`src/rtl/alu_pkg.sv`:
```
// Shared definitions for the ALU issue queue: opcodes, default widths and the entry layout.
package alu_pkg;

    localparam logic [4:0] OP_ADD = 5'b00001;
    localparam logic [4:0] OP_SUB = 5'b00010;
    localparam logic [4:0] OP_MUL = 5'b00011;

    localparam int DEF_TAG_W  = 4;
    localparam int DEF_DATA_W = 32;

    typedef struct packed {
        logic                  rdy;
        logic [DEF_TAG_W-1:0]  tag;
        logic [DEF_DATA_W-1:0] data;
    } iq_src_t;

    typedef struct packed {
        logic                 valid;
        logic [4:0]           opcode;
        logic [DEF_TAG_W-1:0] dest_tag;
        iq_src_t              src1;
        iq_src_t              src2;
    } iq_entry_t;

endpackage

```
`src/rtl/iq_select_lowest.sv`:
```
// Combinational priority picker: grants the lowest set bit of req.
module iq_select_lowest #(
    parameter int N = 4
) (
    input  logic [N-1:0]         req,
    output logic [$clog2(N)-1:0] idx,
    output logic                 any
);
    localparam int IW = $clog2(N);

    always_comb begin
        idx = '0;
        any = 1'b0;
        // Scan downwards so the lowest requesting index is written last.
        for (int i = N - 1; i >= 0; i--) begin
            if (req[i]) begin
                idx = IW'(i);
                any = 1'b1;
            end
        end
    end
endmodule

```
`src/rtl/alu_issue_queue.sv`:
```
// Reservation-style issue queue ahead of the ALU: holds ops until both operands
// arrive (directly or via CDB) and issues the lowest-index ready op each cycle.
module alu_issue_queue
    import alu_pkg::*;
#(
    parameter int DEPTH  = 4,
    parameter int TAG_W  = DEF_TAG_W,
    parameter int DATA_W = DEF_DATA_W
) (
    input  logic                       clk,
    input  logic                       reset,
    input  logic                       dispatch_valid,
    output logic                       dispatch_ready,
    input  logic [4:0]                 dispatch_opcode,
    input  logic [TAG_W-1:0]           dispatch_dest_tag,
    input  logic                       dispatch_src1_rdy,
    input  logic [TAG_W-1:0]           dispatch_src1_tag,
    input  logic [DATA_W-1:0]          dispatch_src1_data,
    input  logic                       dispatch_src2_rdy,
    input  logic [TAG_W-1:0]           dispatch_src2_tag,
    input  logic [DATA_W-1:0]          dispatch_src2_data,
    input  logic                       cdb_valid,
    input  logic [TAG_W-1:0]           cdb_tag,
    input  logic [DATA_W-1:0]          cdb_data,
    output logic                       issue_valid,
    output logic [4:0]                 issue_opcode,
    output logic [DATA_W-1:0]          issue_src1_data,
    output logic [DATA_W-1:0]          issue_src2_data,
    output logic [TAG_W-1:0]           issue_dest_tag,
    output logic [$clog2(DEPTH):0]     occupancy
);
    localparam int IW = $clog2(DEPTH);
    localparam int OW = IW + 1;

    // Local entry layout so non-default widths still work.
    typedef struct packed {
        logic              rdy;
        logic [TAG_W-1:0]  tag;
        logic [DATA_W-1:0] data;
    } src_t;

    typedef struct packed {
        logic             valid;
        logic [4:0]       opcode;
        logic [TAG_W-1:0] dest_tag;
        src_t             src1;
        src_t             src2;
    } entry_t;

    entry_t             entries [DEPTH];
    entry_t             disp_entry;
    logic [DEPTH-1:0]   eligible;
    logic [DEPTH-1:0]   free_vec;
    logic [IW-1:0]      sel_idx;
    logic [IW-1:0]      free_idx;
    logic               sel_any;
    logic               free_any;
    logic               disp_fire;

    for (genvar g = 0; g < DEPTH; g++) begin : g_vec
        assign eligible[g] = entries[g].valid && entries[g].src1.rdy && entries[g].src2.rdy;
        assign free_vec[g] = ~entries[g].valid;
    end

    iq_select_lowest #(.N(DEPTH)) u_sel (
        .req (eligible),
        .idx (sel_idx),
        .any (sel_any)
    );

    // Allocation looks at registered valids, so a slot freed by this cycle's issue is not reused yet.
    iq_select_lowest #(.N(DEPTH)) u_alloc (
        .req (free_vec),
        .idx (free_idx),
        .any (free_any)
    );

    assign dispatch_ready = free_any;
    assign disp_fire      = dispatch_valid && free_any;

    // Same-cycle CDB bypass so a dispatching op never misses its wakeup.
    always_comb begin
        disp_entry           = '0;
        disp_entry.valid     = 1'b1;
        disp_entry.opcode    = dispatch_opcode;
        disp_entry.dest_tag  = dispatch_dest_tag;
        disp_entry.src1.tag  = dispatch_src1_tag;
        disp_entry.src1.rdy  = dispatch_src1_rdy;
        disp_entry.src1.data = dispatch_src1_data;
        disp_entry.src2.tag  = dispatch_src2_tag;
        disp_entry.src2.rdy  = dispatch_src2_rdy;
        disp_entry.src2.data = dispatch_src2_data;
        if (!dispatch_src1_rdy && cdb_valid && dispatch_src1_tag == cdb_tag) begin
            disp_entry.src1.rdy  = 1'b1;
            disp_entry.src1.data = cdb_data;
        end
        if (!dispatch_src2_rdy && cdb_valid && dispatch_src2_tag == cdb_tag) begin
            disp_entry.src2.rdy  = 1'b1;
            disp_entry.src2.data = cdb_data;
        end
    end

    always_ff @(posedge clk or posedge reset) begin
        if (reset) begin
            for (int i = 0; i < DEPTH; i++) entries[i] <= '0;
            issue_valid     <= 1'b0;
            issue_opcode    <= '0;
            issue_src1_data <= '0;
            issue_src2_data <= '0;
            issue_dest_tag  <= '0;
            occupancy       <= '0;
        end else begin
            for (int i = 0; i < DEPTH; i++) begin
                if (entries[i].valid && cdb_valid) begin
                    if (!entries[i].src1.rdy && entries[i].src1.tag == cdb_tag) begin
                        entries[i].src1.rdy  <= 1'b1;
                        entries[i].src1.data <= cdb_data;
                    end
                    if (!entries[i].src2.rdy && entries[i].src2.tag == cdb_tag) begin
                        entries[i].src2.rdy  <= 1'b1;
                        entries[i].src2.data <= cdb_data;
                    end
                end
            end
            issue_valid <= sel_any;
            if (sel_any) begin
                entries[sel_idx].valid <= 1'b0;
                issue_opcode           <= entries[sel_idx].opcode;
                issue_src1_data        <= entries[sel_idx].src1.data;
                issue_src2_data        <= entries[sel_idx].src2.data;
                issue_dest_tag         <= entries[sel_idx].dest_tag;
            end
            if (disp_fire) entries[free_idx] <= disp_entry;
            occupancy <= occupancy + OW'(disp_fire) - OW'(sel_any);
        end
    end
endmodule

```
`config.mk`:
```
export PLATFORM = ihp-sg13g2
export DESIGN_NAME = alu_issue_queue
export DESIGN_NICKNAME = d
export VERILOG_FILES = /design/src/rtl/alu_pkg.sv /design/src/rtl/iq_select_lowest.sv /design/src/rtl/alu_issue_queue.sv
export SDC_FILE = /design/constraint.sdc
export NUM_CORES = 1
export LEC_CHECK = 0
export BUFFER_PORTS_ARGS = -buffer_cell sg13g2_buf_2
export CAP_MARGIN = 0
export CORE_MARGIN = 17
export CORE_UTILIZATION = 50
export CTS_CLUSTER_DIAMETER = 30
export DETAILED_ROUTE_END_ITERATION = 10
export PLACE_DENSITY_LB_ADDON = 0.3
export SYNTH_ARGS = -nofsm -noshare
export SYNTH_HDL_FRONTEND = slang
export SYNTH_SLANG_ARGS = --single-unit
```
`constraint.sdc`:
```
create_clock -name clk -period 14.02 [get_ports clk]
set_clock_uncertainty 0.1 [all_clocks]
set_input_delay 1.402 -clock clk [delete_from_list [all_inputs] [get_ports clk]]
set_output_delay 1.402 -clock clk [all_outputs]
set_load 0.01 [all_outputs]
```
== Yosys cells after proc, flatten, opt, wreduce, memory -nomap -nowiden ==
Cells that the tools add are included.
Widths: inputs -> output; s select.
Storage, ports and cells
  register bits: 413
  bits in read-only memories: 0
  output and inout port bits: 78
  bits in latches: 0
  word-level logic and storage cells: 156
  memories: 0
  bits in writable memories: 0
Operators by class
  reductions and logical operators: 37
  shifts and indexed selects: 0
  bitwise logic cells: 2
  $mul: 0
  div/mod/pow operators: 0
  add/subtract/negate cells: 2
  order comparisons: 4
  multiplexer cells: 59
  eq/ne operators: 10
Operator list (count)
  $bwmux 336: 2
  $mux 336: 2
  $mux 32: 14
  $demux 84 s2: 2
  $bmux 84 s2: 1
  $mux 84: 2
  $mux 83: 2
  $mux 33: 4
  $eq 4x4->1: 10
  $logic_and 1x1->1: 27
  $mux 1: 22
  $mux 2: 8
  $logic_not 1->1: 10
  $ge 3x3->1 const B: 2
  $lt 3x1->1 const B: 2
  $not 2->3: 2
  $add 3x1->3: 1
  $sub 3x1->3: 1

== Depth between registers and ports, before layout ==
Gate-level depths: netlist of the first run.
  depth in word-level cells: 15
  mapped depth: 9
  depth with buffers taken out: 5

== Modules after synthesis ==
Synthesis of the first run repeated with hierarchy kept, for this count alone.
Second synthesis, totals
  cell total of the unflattened synthesis: 1673
  area, all modules: 36304.8 µm²
By module, submodules not included
  alu_issue_queue: cells each 1661, sequential area each 20232.4 µm², instances 1, area an instance 36181.4 µm²
  iq_select_lowest: cells each 6, sequential area each 0.0 µm², instances 2, area an instance 61.7 µm²

== Worst setup path before layout of the first run ==
Ideal clock, no wire load.
  kind: in2reg
  from: input port cdb_tag[1]
  to: register entries[100] in the netlist's numbering
  stages on the path: 9
  required time: 13782 ps
  arrival: 2268 ps
  path slack: 11514 ps
  cells stage by stage: buf_16 xor2_1 nor3_2 and2_1 buf_8 nor2_1 buf_8 buf_8 a221oi_1
On the way
  cells in the longest elaborated chain, start to end: 8
  elaborated cells between the ends (all ways): 11
  classes of those cells: eq/ne: 2; mux: 7; reduce/logical: 2
Ends and longest elaborated chain
  start, declared: line alu_issue_queue.sv:23  | input logic [TAG_W-1:0] cdb_tag,
  $eq 4x4->1: line alu_issue_queue.sv:119  | if (!entries[i].src2.rdy && entries[i].src2.tag == cdb_tag) begin
  $logic_and 1x1->1: line alu_issue_queue.sv:119
  $mux 32: line alu_issue_queue.sv:119
  $mux 32: line alu_issue_queue.sv:114  | if (entries[i].valid && cdb_valid) begin
  $bwmux 336: line alu_issue_queue.sv:127  | entries[sel_idx].valid <= 1'b0;
  $mux 336: line alu_issue_queue.sv:126  | if (sel_any) begin
  $bwmux 336: line alu_issue_queue.sv:133  | if (disp_fire) entries[free_idx] <= disp_entry;
  $mux 336 *: line alu_issue_queue.sv:133
  end signal, assigned by index: line alu_issue_queue.sv:133
  end, declared: line alu_issue_queue.sv:50  | entry_t entries [DEPTH];
Every way passes the cells marked *; elsewhere a longest branch is shown, timed or not.
A chain may end at the register's enable or synchronous reset.

== Final worst setup path of the first run ==
  from: input port cdb_tag[3]
  to: register entries[181] in the netlist's numbering
The elaborated chain is that of the path after synthesis.

==> results of run 1 <==
-- flip-flops by register name, indices dropped and copies added (netlist names) --
name,cells
issue_valid,1
entries,336
issue_src1_data,32
issue_src2_data,32
occupancy,3
issue_opcode,5
issue_dest_tag,4
-- cell usage after synthesis, drive strengths merged --
library cell    n
a21oi          24
a221oi         32
nor4            1
o21ai         385
nand4           2
xnor2           4
and2           38
nand2b          6
dfrbpq        413
and3            2
nand3           5
nor3           22
or2             3
inv           175
buf           206
nand2         155
a22oi         380
nor2           46
and4            1
mux2           68
nor2b           2
xor2           40
-- power groups by stage --
stage          sequential (uW)  combinational [uW]  clock, uW
2_1_floorplan             2610                 923          0
3_3_place_gp              2600                1280          0
3_5_place_dp              2610                1310          0
4_1_cts                   2610                1330       2350
5_1_grt                   2650                1480       2420
6_report                  2610                1350       2360
-- critical path: cells and delay by family --
family / cells / cell delay, ps
AOI/OAI and AO/OA: 3 / 630
and+or+nand+nor: 1 / 90
xor gates and xnor gates: 1 / 230
buffers and inverters: 5 / 1000
-- metrics by stage --
step | instances | setup WS, ps
2_1_floorplan | 2010 | 5365
3_5_place_dp | 2274 | 10460
5_1_grt | 2519 | 10790
4_1_cts | 2519 | 10950
6_report | 2519 | 10910
3_3_place_gp | 2274 | 10580
-- path summary, 6_finish.rpt --
check,endpoint,slack (ps),from,depth (start not counted)
min in group asynchronous,issue_src2_data[13]$_DFFE_PP0P_,1100,reset,2
worst min register to register,occupancy[2]$_DFF_PP0_,180,occupancy[2]$_DFF_PP0_,1
max in group asynchronous,entries[166]$_DFFE_PP0P_,11160,reset,9
worst max-delay path,entries[181]$_DFF_PP0_,10910,cdb_tag[3],10
worst max register to register,entries[181]$_DFF_PP0_,11660,entries[335]$_DFF_PP0_,9
worst min-delay path,occupancy[2]$_DFF_PP0_,180,occupancy[2]$_DFF_PP0_,1
-- area by class of cell --
type | count | share of cell area
clock buffers | 192 | 0.1695
repair buffers | 470 | 0.08299
flip-flops and latches | 413 | 0.4449
multi-input cells | 1216 | 0.2738
clock inverters | 53 | 0.007860
inverters | 175 | 0.02095
-- metal layers --
metal | part of all wire | global-route usage | vias to the layer above | routed length (um)
Metal4 | 0.077 | 0.007255 | 27 | 7044
Metal1 | - | - | 8464 | -
Metal2 | 0.48 | 0.3149 | 8757 | 44580
Metal5 | 0.0014 | 0 | - | 127
Metal3 | 0.44 | 0.1973 | 991 | 40210
-- cells by family after synthesis --
group | after synthesis | synth area share
AND/OR/NAND/NOR | 283 | 0.06219
multiplexers | 68 | 0.03386
XOR/XNOR | 44 | 0.01753
flip-flops | 413 | 0.5552
AO/OA/AOI/OAI | 821 | 0.2277
buffers and inverters | 381 | 0.1035
==> flow_summary.json, run 1 <==
{
  "fin_crit_sh": 0.2219,
  "maxSlewViolCount": 0,
  "io_buffers": 200,
  "grt_max_degree": 17,
  "row_count": 70,
  "netlist_top_cells_area": "dfrbpq_1, a22oi_1, o21ai_1",
  "core_area_um2": 71250,
  "clock_path_buffers": 4,
  "holdWs_ps": 179.7,
  "setup_tns_ps": 0,
  "worstSetupPathType": "input pin to register",
  "vias": 18240,
  "syn-mean-instance-area_um2": 18.14,
  "violations": "max-fanout violations",
  "mostFrequentLayoutCells": "dfrbpq_1, o21ai_1, a22oi_1",
  "cpPeakStageDelay_ps": 450,
  "cts_tree": "done",
  "gp_congestion": 0.5346,
  "ctsHoldBuffers": 0,
  "finalSetupViolations": 0,
  "top_level_ports": 201,
  "yosysWarnings": 1,
  "p_leak_uw": 2.039,
  "status": "finished with violations",
  "first_global_vias": 18140,
  "clock.fmax_mhz": 321.5,
  "maxCapViolations": 0,
  "clkSlewWorstSetupHoldPaths_ps": 20,
  "drt-total-wl_mm": 91.96,
  "final_common_cell": "dfrbpq_1",
  "critPathRequiredTime_ps": 14270,
  "clkPwrFrac": 0.373,
  "grt_pass1_wl_mm": 137.9,
  "drc": 0,
  "cts_buffers": 164,
  "start_util": 0.5116,
  "tap_cells": 0,
  "fp.dieH_um": 304.0,
  "cts_setup_buffers": 0,
  "grt_usage": 0.1267,
  "drv_fanout": 1,
  "grt_setup_unrepaired": "no",
  "end_kind": "register",
  "yosys.area.top_type": "dfrbpq_1",
  "synth_nets": 2133,
  "tightest_slew_ps": 690.1,
  "first_pass_iters": 5,
  "design_area_um2": 45470,
  "p_switching_uw": 1629,
  "cts_resized": 0,
  "synth_seq_area_share": 0.5552,
  "drive_gt1_frac": 0.1707,
  "fin_util": 0.6382,
  "seq_area_um2": 20230,
  "cts-root-buf": "buf_8",
  "hp-class": "register to register",
  "peakVddDrop_mv": 3.026,
  "cp_max_fo": 8,
  "power.internal_uw": 4688,
  "syn2layout_area_growth_pct": 24.74,
  "nets": 2563,
  "hold_viol": 0,
  "multi_input_area_um2": 12450,
  "n_antenna_cell": 0,
  "drtIter0Drc": 1576,
  "ys_ff_latch": 413,
  "relSlewSlack": 0.7248,
  "seqPwrFrac": 0.414,
  "cp_cell_sequence": "buf_2 -> buf_1 -> xor2_1 -> nor3_1 -> a21oi_1 -> buf_1 -> buf_1 -> buf_1 -> a22oi_1 -> o21ai_1",
  "die_x_um": 304.0,
  "crit_path_frequent_cell": "buf_1",
  "dieArea_um2": 92430,
  "dp_hpwl_mm": 66.58,
  "cts.sinks": 413,
  "synth.distinct_cells": 30,
  "cp_slowest_cell": "a21oi_1",
  "drtAntennaViolNets": 0,
  "place_area_um2": 37410,
  "wl_per_cell_um": 36.51,
  "power.total_uw": 6319,
  "viasPerCell": 7.241,
  "syn_inst": 2010,
  "arrival_ps": 3360,
  "clk_latency_ps": 490,
  "synth_top_area_frac": 0.5552,
  "fill_cells": 3338,
  "grt-ovfl-total": 0,
  "syn_area_um2": 36450,
  "comb_power_share": 0.213,
  "antenna_found_initial": 0,
  "p_sw_frac": 0.2578,
  "period_minus_slack_ps": 3111,
  "worst_setup_path_start_kind": "input pin",
  "ctsHtreeMaxLevel": 5,
  "cellPowerDensity_nw_per_um2": 139.0
}
(Power assumes the default switching activity.)
==> run 2, diff against run 1 <==
--- a/config.mk
+++ b/config.mk
@@ -5,6 +5,7 @@
 export SDC_FILE = /design/constraint.sdc
 export NUM_CORES = 1
 export LEC_CHECK = 0
+export ABC_AREA = 1
 export BUFFER_PORTS_ARGS = -buffer_cell sg13g2_buf_2
 export CAP_MARGIN = 0
 export CORE_MARGIN = 17
==> constraint.sdc (replaced) <==
create_clock -name clk -period 2.7 [get_ports clk]
set_clock_uncertainty 0.1 [all_clocks]
set_input_delay 0.27 -clock clk [delete_from_list [all_inputs] [get_ports clk]]
set_output_delay 0.27 -clock clk [all_outputs]
set_load 0.01 [all_outputs]
==> run 2 against run 1 <==
  * The run still ends with max-fanout violations unresolved
  * Routed wire length up 25%
  * Setup slack worse by 10000 ps
  * Power rose to 5.5 times the previous value
  * Synthesized cell count up 35%
  * Sequential share of layout area down 5.6 points
  * Register-to-register slack worse by 11000 ps
  * Critical path type unchanged
  * Largest cell class unchanged
==> flow_summary.json, run 2 <==
{
  "status": "finished with violations",
  "violations": "max-fanout violations",
  "cp_max_fo": 8,
  "power.internal_uw": 25280,
  "synth_nets": 2839,
  "clkPwrFrac": 0.386,
  "grt_max_degree": 17,
  "design_area_um2": 52010,
  "end_kind": "register",
  "cts_resized": 0,
  "core_area_um2": 81650,
  "maxCapViolations": 0,
  "worst_setup_path_start_kind": "input pin",
  "mostFrequentLayoutCells": "nand3_1, nand2_1, dfrbpq_1",
  "place_area_um2": 43080,
  "maxSlewViolCount": 0,
  "clock_path_buffers": 4,
  "worstSetupPathType": "input pin to register",
  "peakVddDrop_mv": 11.47,
  "p_switching_uw": 9165,
  "comb_power_share": 0.223,
  "clock.fmax_mhz": 470.4,
  "io_buffers": 200,
  "finalSetupViolations": 0,
  "grt_setup_unrepaired": "no",
  "gp_congestion": 0.5342,
  "hp-class": "input pin to register",
  "setup_tns_ps": 0,
  "ys_top_cells_by_count": "nand3_1, nand2_1, dfrbpq_1",
  "hold_viol": 0,
  "ctsHtreeMaxLevel": 5,
  "die_x_um": 322.5,
  "yosysWarnings": 1,
  "drt-total-wl_mm": 115.1,
  "tightest_slew_ps": 738.6,
  "drtAntennaViolNets": 0,
  "fp.dieH_um": 322.5,
  "syn2layout_area_growth_pct": 25.02,
  "fin_util": 0.6370,
  "synth_top_area_frac": 0.4863,
  "relSlewSlack": 0.7054,
  "fin_ws_ps": 574.0,
  "vias": 22550,
  "first_global_vias": 22340,
  "start_util": 0.5095,
  "fin_crit_sh": 0.7874,
  "drv_fanout": 1,
  "cellPowerDensity_nw_per_um2": 662.2,
  "ys_ff_latch": 413,
  "critPathRequiredTime_ps": 2850,
  "clkSlewWorstSetupHoldPaths_ps": 20,
  "syn-mean-instance-area_um2": 15.32,
  "wl_per_cell_um": 34.71,
  "drtIter0Drc": 1871,
  "metal3_length_mm": 49.27,
  "top_level_ports": 201,
  "arrival_ps": 2270,
  "p_leak_uw": 2.296,
  "synth_seq_area_share": 0.4863,
  "dp_hpwl_mm": 85.26,
  "drive_gt1_frac": 0.1863,
  "grt_usage": 0.1421,
  "row_count": 75,
  "syn_inst": 2716,
  "cts_tree": "done",
  "nets": 3367,
  "tap_cells": 0,
  "synth_ff_type": "dfrbpq_1",
  "seqPwrFrac": 0.391,
  "wl_metal4_mm": 9.558,
  "yosys.area.top_type": "dfrbpq_1",
  "n_antenna_cell": 0,
  "top_register": "entries",
  "grt_pass1_wl_mm": 171.6,
  "cts_buffers": 170,
  "power.total_uw": 34440,
  "drc": 0,
  "synth.most_common_cell": "nand3_1",
  "clk_latency_ps": 380,
  "cts-root-buf": "buf_16",
  "syn_area_um2": 41600,
  "pre_cts_slack_ps": 436.0,
  "p_sw_frac": 0.2661,
  "reg_top3": "entries: 336 flops, issue_src1_data: 32 flops, issue_src2_data: 32 flops",
  "dieArea_um2": 104000,
  "netlist_top_cells_area": "dfrbpq_1, nand3_1, nand2_1",
  "synth.distinct_cells": 33,
  "metal2Wirelength_mm": 55.86,
  "viasPerCell": 6.799,
  "first_pass_iters": 5,
  "cts.sinks": 413,
  "final_common_cell": "nand3_1",
  "antenna_found_initial": 0,
  "largest_reg_flops": 336,
  "grt-ovfl-total": 0,
  "period_minus_slack_ps": 2126
}
-- run 2: timing repair --
action / 4_1_cts / 5_1_grt
hold buffers: 10 / 0
setup buffers: 0 / 0
hold endpoints to repair: 27 / 0
-- run 2: path summary, 6_finish.rpt --
path,startpoint,endpoint,depth (start not counted),slack (ps)
max,dispatch_src1_tag[1],entries[296]$_DFF_PP0_,13,570
min,dispatch_opcode[0],entries[78]$_DFFE_PP0P_,3,50
max reg2reg,entries[251]$_DFF_PP0_,issue_src1_data[19]$_DFFE_PP0P_,8,600
min reg2reg,issue_src2_data[22]$_DFFE_PP0P_,issue_src2_data[22]$_DFFE_PP0P_,2,180
max in group asynchronous,reset,entries[50]$_DFF_PP0_,6,1520
min in group asynchronous,reset,entries[44]$_DFF_PP0_,3,130
-- run 2: critical path, cell delays in order --
cell           delay, ps
dlygate4sd3_1        360
buf_2                 80
inv_1                 90
nand2_1               70
nand3_1               60
nor3_1                40
nand2_1              140
buf_1                260
buf_1                250
buf_1                280
nand2b_1             200
nand3_1               90
nand3_1               80
-- run 2: cell type report --
| type | instances | area (um2) |
|---|---|---|
| clock buffer | 193 | 8406 |
| clock inverter | 52 | 362.9 |
| fill | 4010 | 29640 |
| inverter | 163 | 947.1 |
| multi-input combinational | 1894 | 17140 |
| sequential | 413 | 20230 |
| timing repair buffer | 602 | 4926 |
-- run 2: power groups by stage --
stage          Clock, uW  Combinational, uW  Sequential [uW]
6_report           13300               7680            13500
5_1_grt            13600               8530            13700
4_1_cts            13300               7630            13500
3_5_place_dp           0               7470            13500
3_3_place_gp           0               7320            13400
2_1_floorplan          0               5200            13300
-- run 2: through the flow --
step           std cells  hold slack, ps
3_5_place_dp        3062           179.0
3_3_place_gp        3062           174.8
2_1_floorplan       2716           165.8
5_1_grt             3317           11.60
6_report            3317           48.78
4_1_cts             3317           5.336
-- run 2: kinds of logic (layout without fill, tap and decap cells) --
family / count (synthesis) / count (layout) / synth area share
simple gates: 1622 / 1622 / 0.3460
compound gates: 247 / 247 / 0.05714
buf+inv: 409 / 1010 / 0.1018
flops: 413 / 413 / 0.4863
xor+xnor: 25 / 25 / 0.008723
-- run 2: layer usage --
layer | global-route usage | vias up | share of wire
Metal4 | 0.01529 | 41 | 0.083
Metal3 | 0.2196 | 1223 | 0.43
Metal2 | 0.3466 | 10640 | 0.49
Metal1 | - | 10650 | -
Metal5 | 0.0007927 | - | 0.0039
==> run 3, diff against run 2 <==
==> constraint.sdc (replaced) <==
create_clock -name clk -period 1.7 [get_ports clk]
set_clock_uncertainty 0.1 [all_clocks]
set_input_delay 0.17 -clock clk [delete_from_list [all_inputs] [get_ports clk]]
set_output_delay 0.17 -clock clk [all_outputs]
set_load 0.01 [all_outputs]
==> run 3 against run 2 <==
  * Non-clock buffer count is 137 higher
  * Power grew 61%
  * Sequential cell count is the same
  * Sequential power is 59% higher
  * The flow still finishes with violations (max-fanout violations)
  * Clock power rose by 57%
  * Global-route usage rose by 0.31 points
  * Die area is the same
  * Via count is 2.6% higher
  * Critical path depth decreased by 2
  * Routed wire length grew 1.1%
  * Setup slack got worse by 460 ps
==> flow_summary.json, run 3 (synthesis results as in run 2) <==
{
  "cts-root-buf": "buf_16",
  "fp.dieH_um": 322.5,
  "place_area_um2": 44340,
  "tightest_slew_ps": 312.7,
  "tap_cells": 0,
  "violations": "max-fanout violations",
  "pre_cts_slack_ps": 50.42,
  "drtAntennaViolNets": 0,
  "drtIter0Drc": 1789,
  "cp-startpoint": "entries[335]$_DFF_PP0_",
  "path_buf_inv": 3,
  "seqPwrFrac": 0.388,
  "reg_top3": "entries: 336 flops, issue_src1_data: 32 flops, issue_src2_data: 32 flops",
  "cp_num_cells": 11,
  "drc": 0,
  "min_path_cells": 4,
  "largest_reg_flops": 336,
  "dieArea_um2": 104000,
  "p_switching_uw": 14770,
  "cts_buffers": 170,
  "status": "finished with violations",
  "nets": 3504,
  "io_buffers": 200,
  "cts.sinks": 413,
  "top_level_ports": 201,
  "use_metal4": 0.01929,
  "start_util": 0.5095,
  "p_sw_frac": 0.2667,
  "final_common_cell": "nand3_1",
  "viasPerCell": 6.681,
  "r2r_cells": 11,
  "cts_tree": "done",
  "clock_path_buffers": 4,
  "fin_crit_sh": 0.9341,
  "grt_pass1_wl_mm": 174.9,
  "cp_slowest_cell": "dfrbpq_1",
  "drive_gt1_frac": 0.2114,
  "top_register": "entries",
  "hp-class": "input pin to register",
  "metal3_length_mm": 50.25,
  "clock.fmax_mhz": 629.7,
  "comb_power_share": 0.234,
  "n_antenna_cell": 0,
  "peakVddDrop_mv": 28.77,
  "setup_tns_ps": 0,
  "power.total_uw": 55380,
  "grt_usage": 0.1453,
  "cellPowerDensity_nw_per_um2": 1023,
  "grt-ovfl-total": 0,
  "crit_family": "simple AND/OR/NAND/NOR gates",
  "metal2Wirelength_mm": 55.42,
  "core_area_um2": 81650,
  "drt-total-wl_mm": 116.4,
  "r2r_start": "entries[335]$_DFF_PP0_",
  "grt.metal2_usage": 0.3485,
  "hold_viol": 0,
  "first_global_vias": 23100,
  "cpPeakStageDelay_ps": 240,
  "gp_congestion": 0.5430,
  "power.internal_uw": 40610,
  "fin_ws_ps": 112.0,
  "clk_latency_ps": 400,
  "die_x_um": 322.5,
  "worst_setup_path_start_kind": "register",
  "crit_path_frequent_cell": "nand2_1",
  "drv_fanout": 1,
  "row_count": 75,
  "design_area_um2": 54150,
  "maxSlewViolCount": 0,
  "p_leak_uw": 2.225,
  "syn2layout_area_growth_pct": 30.17,
  "first_pass_iters": 5,
  "wl_per_cell_um": 33.61,
  "clkSlewWorstSetupHoldPaths_ps": 20,
  "maxCapViolations": 0,
  "hp-start": "dispatch_src2_data[28]",
  "vias": 23130,
  "dp_hpwl_mm": 87.54,
  "period_minus_slack_ps": 1588,
  "finalSetupViolations": 0,
  "cp_cell_sequence": "nand2_1 -> nor2_1 -> nor2_2 -> nand2_1 -> inv_4 -> buf_4 -> buf_1 -> nand2_1 -> nand3_1 -> a21oi_1 -> a21oi_1",
  "relSlewSlack": 0.8753,
  "worstSetupPathType": "register to register",
  "ctsHtreeMaxLevel": 5,
  "holdWs_ps": 36.40,
  "clkPwrFrac": 0.378,
  "use_metal3": 0.2269,
  "wl_metal4_mm": 10.33,
  "arrival_ps": 1750,
  "cp_max_fo": 8,
  "grt_max_degree": 17,
  "antenna_found_initial": 0,
  "critPathRequiredTime_ps": 1860,
  "end_kind": "register",
  "grt_busiest_layer": "Metal2",
  "mostFrequentLayoutCells": "nand3_1, nand2_1, dfrbpq_1"
}
## run 3: cell count changes in the layout (fill, tap and decap cells not counted), moves of 5 or more
| cell | before | now |
|---|---|---|
| buf_1 | 365 | 332 |
| buf_2 | 222 | 289 |
| buf_4 | 2 | 27 |
| buf_8 | 19 | 38 |
| dlygate4sd3_1 | 10 | 65 |
| inv_1 | 172 | 183 |
| inv_2 | 30 | 35 |
| inv_4 | 11 | 6 |
## run 3: stage by stage
stage,utilization,cells
after floorplan,-,2716
after CTS,0.6628,3459
after detailed placement,0.5431,3142
final,0.6632,3462
after global placement,0.5429,3140
after global routing,0.6632,3462
## run 3: worst paths after layout
kind | endpoint | slack, ps
max | issue_src2_data[16]$_DFFE_PP0P_ | 110
min in group asynchronous | entries[88]$_DFF_PP0_ | 330
min | entries[280]$_DFF_PP0_ | 40
min reg2reg | issue_src1_data[31]$_DFFE_PP0P_ | 190
max in group asynchronous | issue_src2_data[9]$_DFFE_PP0P_ | 510
max reg2reg | issue_src2_data[16]$_DFFE_PP0P_ | 110
## run 3: layout make-up
class / count / area (um2)
Clock inverter: 64 / 415.5
Timing Repair Buffer: 739 / 7098
Fill cell: 3799 / 27500
Sequential cell: 413 / 20230
Clock buffer: 189 / 8312
Multi-Input combinational cell: 1894 / 17140
Inverter: 163 / 954.4
## run 3: worst reg2reg max path: stages, from the launching register on
cell	delay [ps]
dfrbpq_1	240
nand2_1	70
nor2_1	130
nor2_2	80
nand2_1	90
inv_4	100
buf_4	120
buf_1	150
nand2_1	60
nand3_1	90
a21oi_1	150
a21oi_1	60
## run 3: power by group through the flow
stage	sequential (uW)	clock, uW	combinational [uW]
6_report	21500	20900	13000
4_1_cts	21400	20900	12800
3_3_place_gp	21400	0	12200
3_5_place_dp	21500	0	12500
5_1_grt	21800	21400	14300
2_1_floorplan	21100	0	8260
## run 3: what timing repair did
action,4_1_cts,5_1_grt
resized for setup,0,2
setup buffers,0,2
hold endpoints to repair,178,2
endpoints found under the setup margin,0,26
hold buffers,64,1
## run 3: layer usage
layer | vias up | part of all wire
Metal5 | - | 0.0031
Metal4 | 45 | 0.089
Metal3 | 1246 | 0.43
Metal2 | 10910 | 0.48
Metal1 | 10930 | -
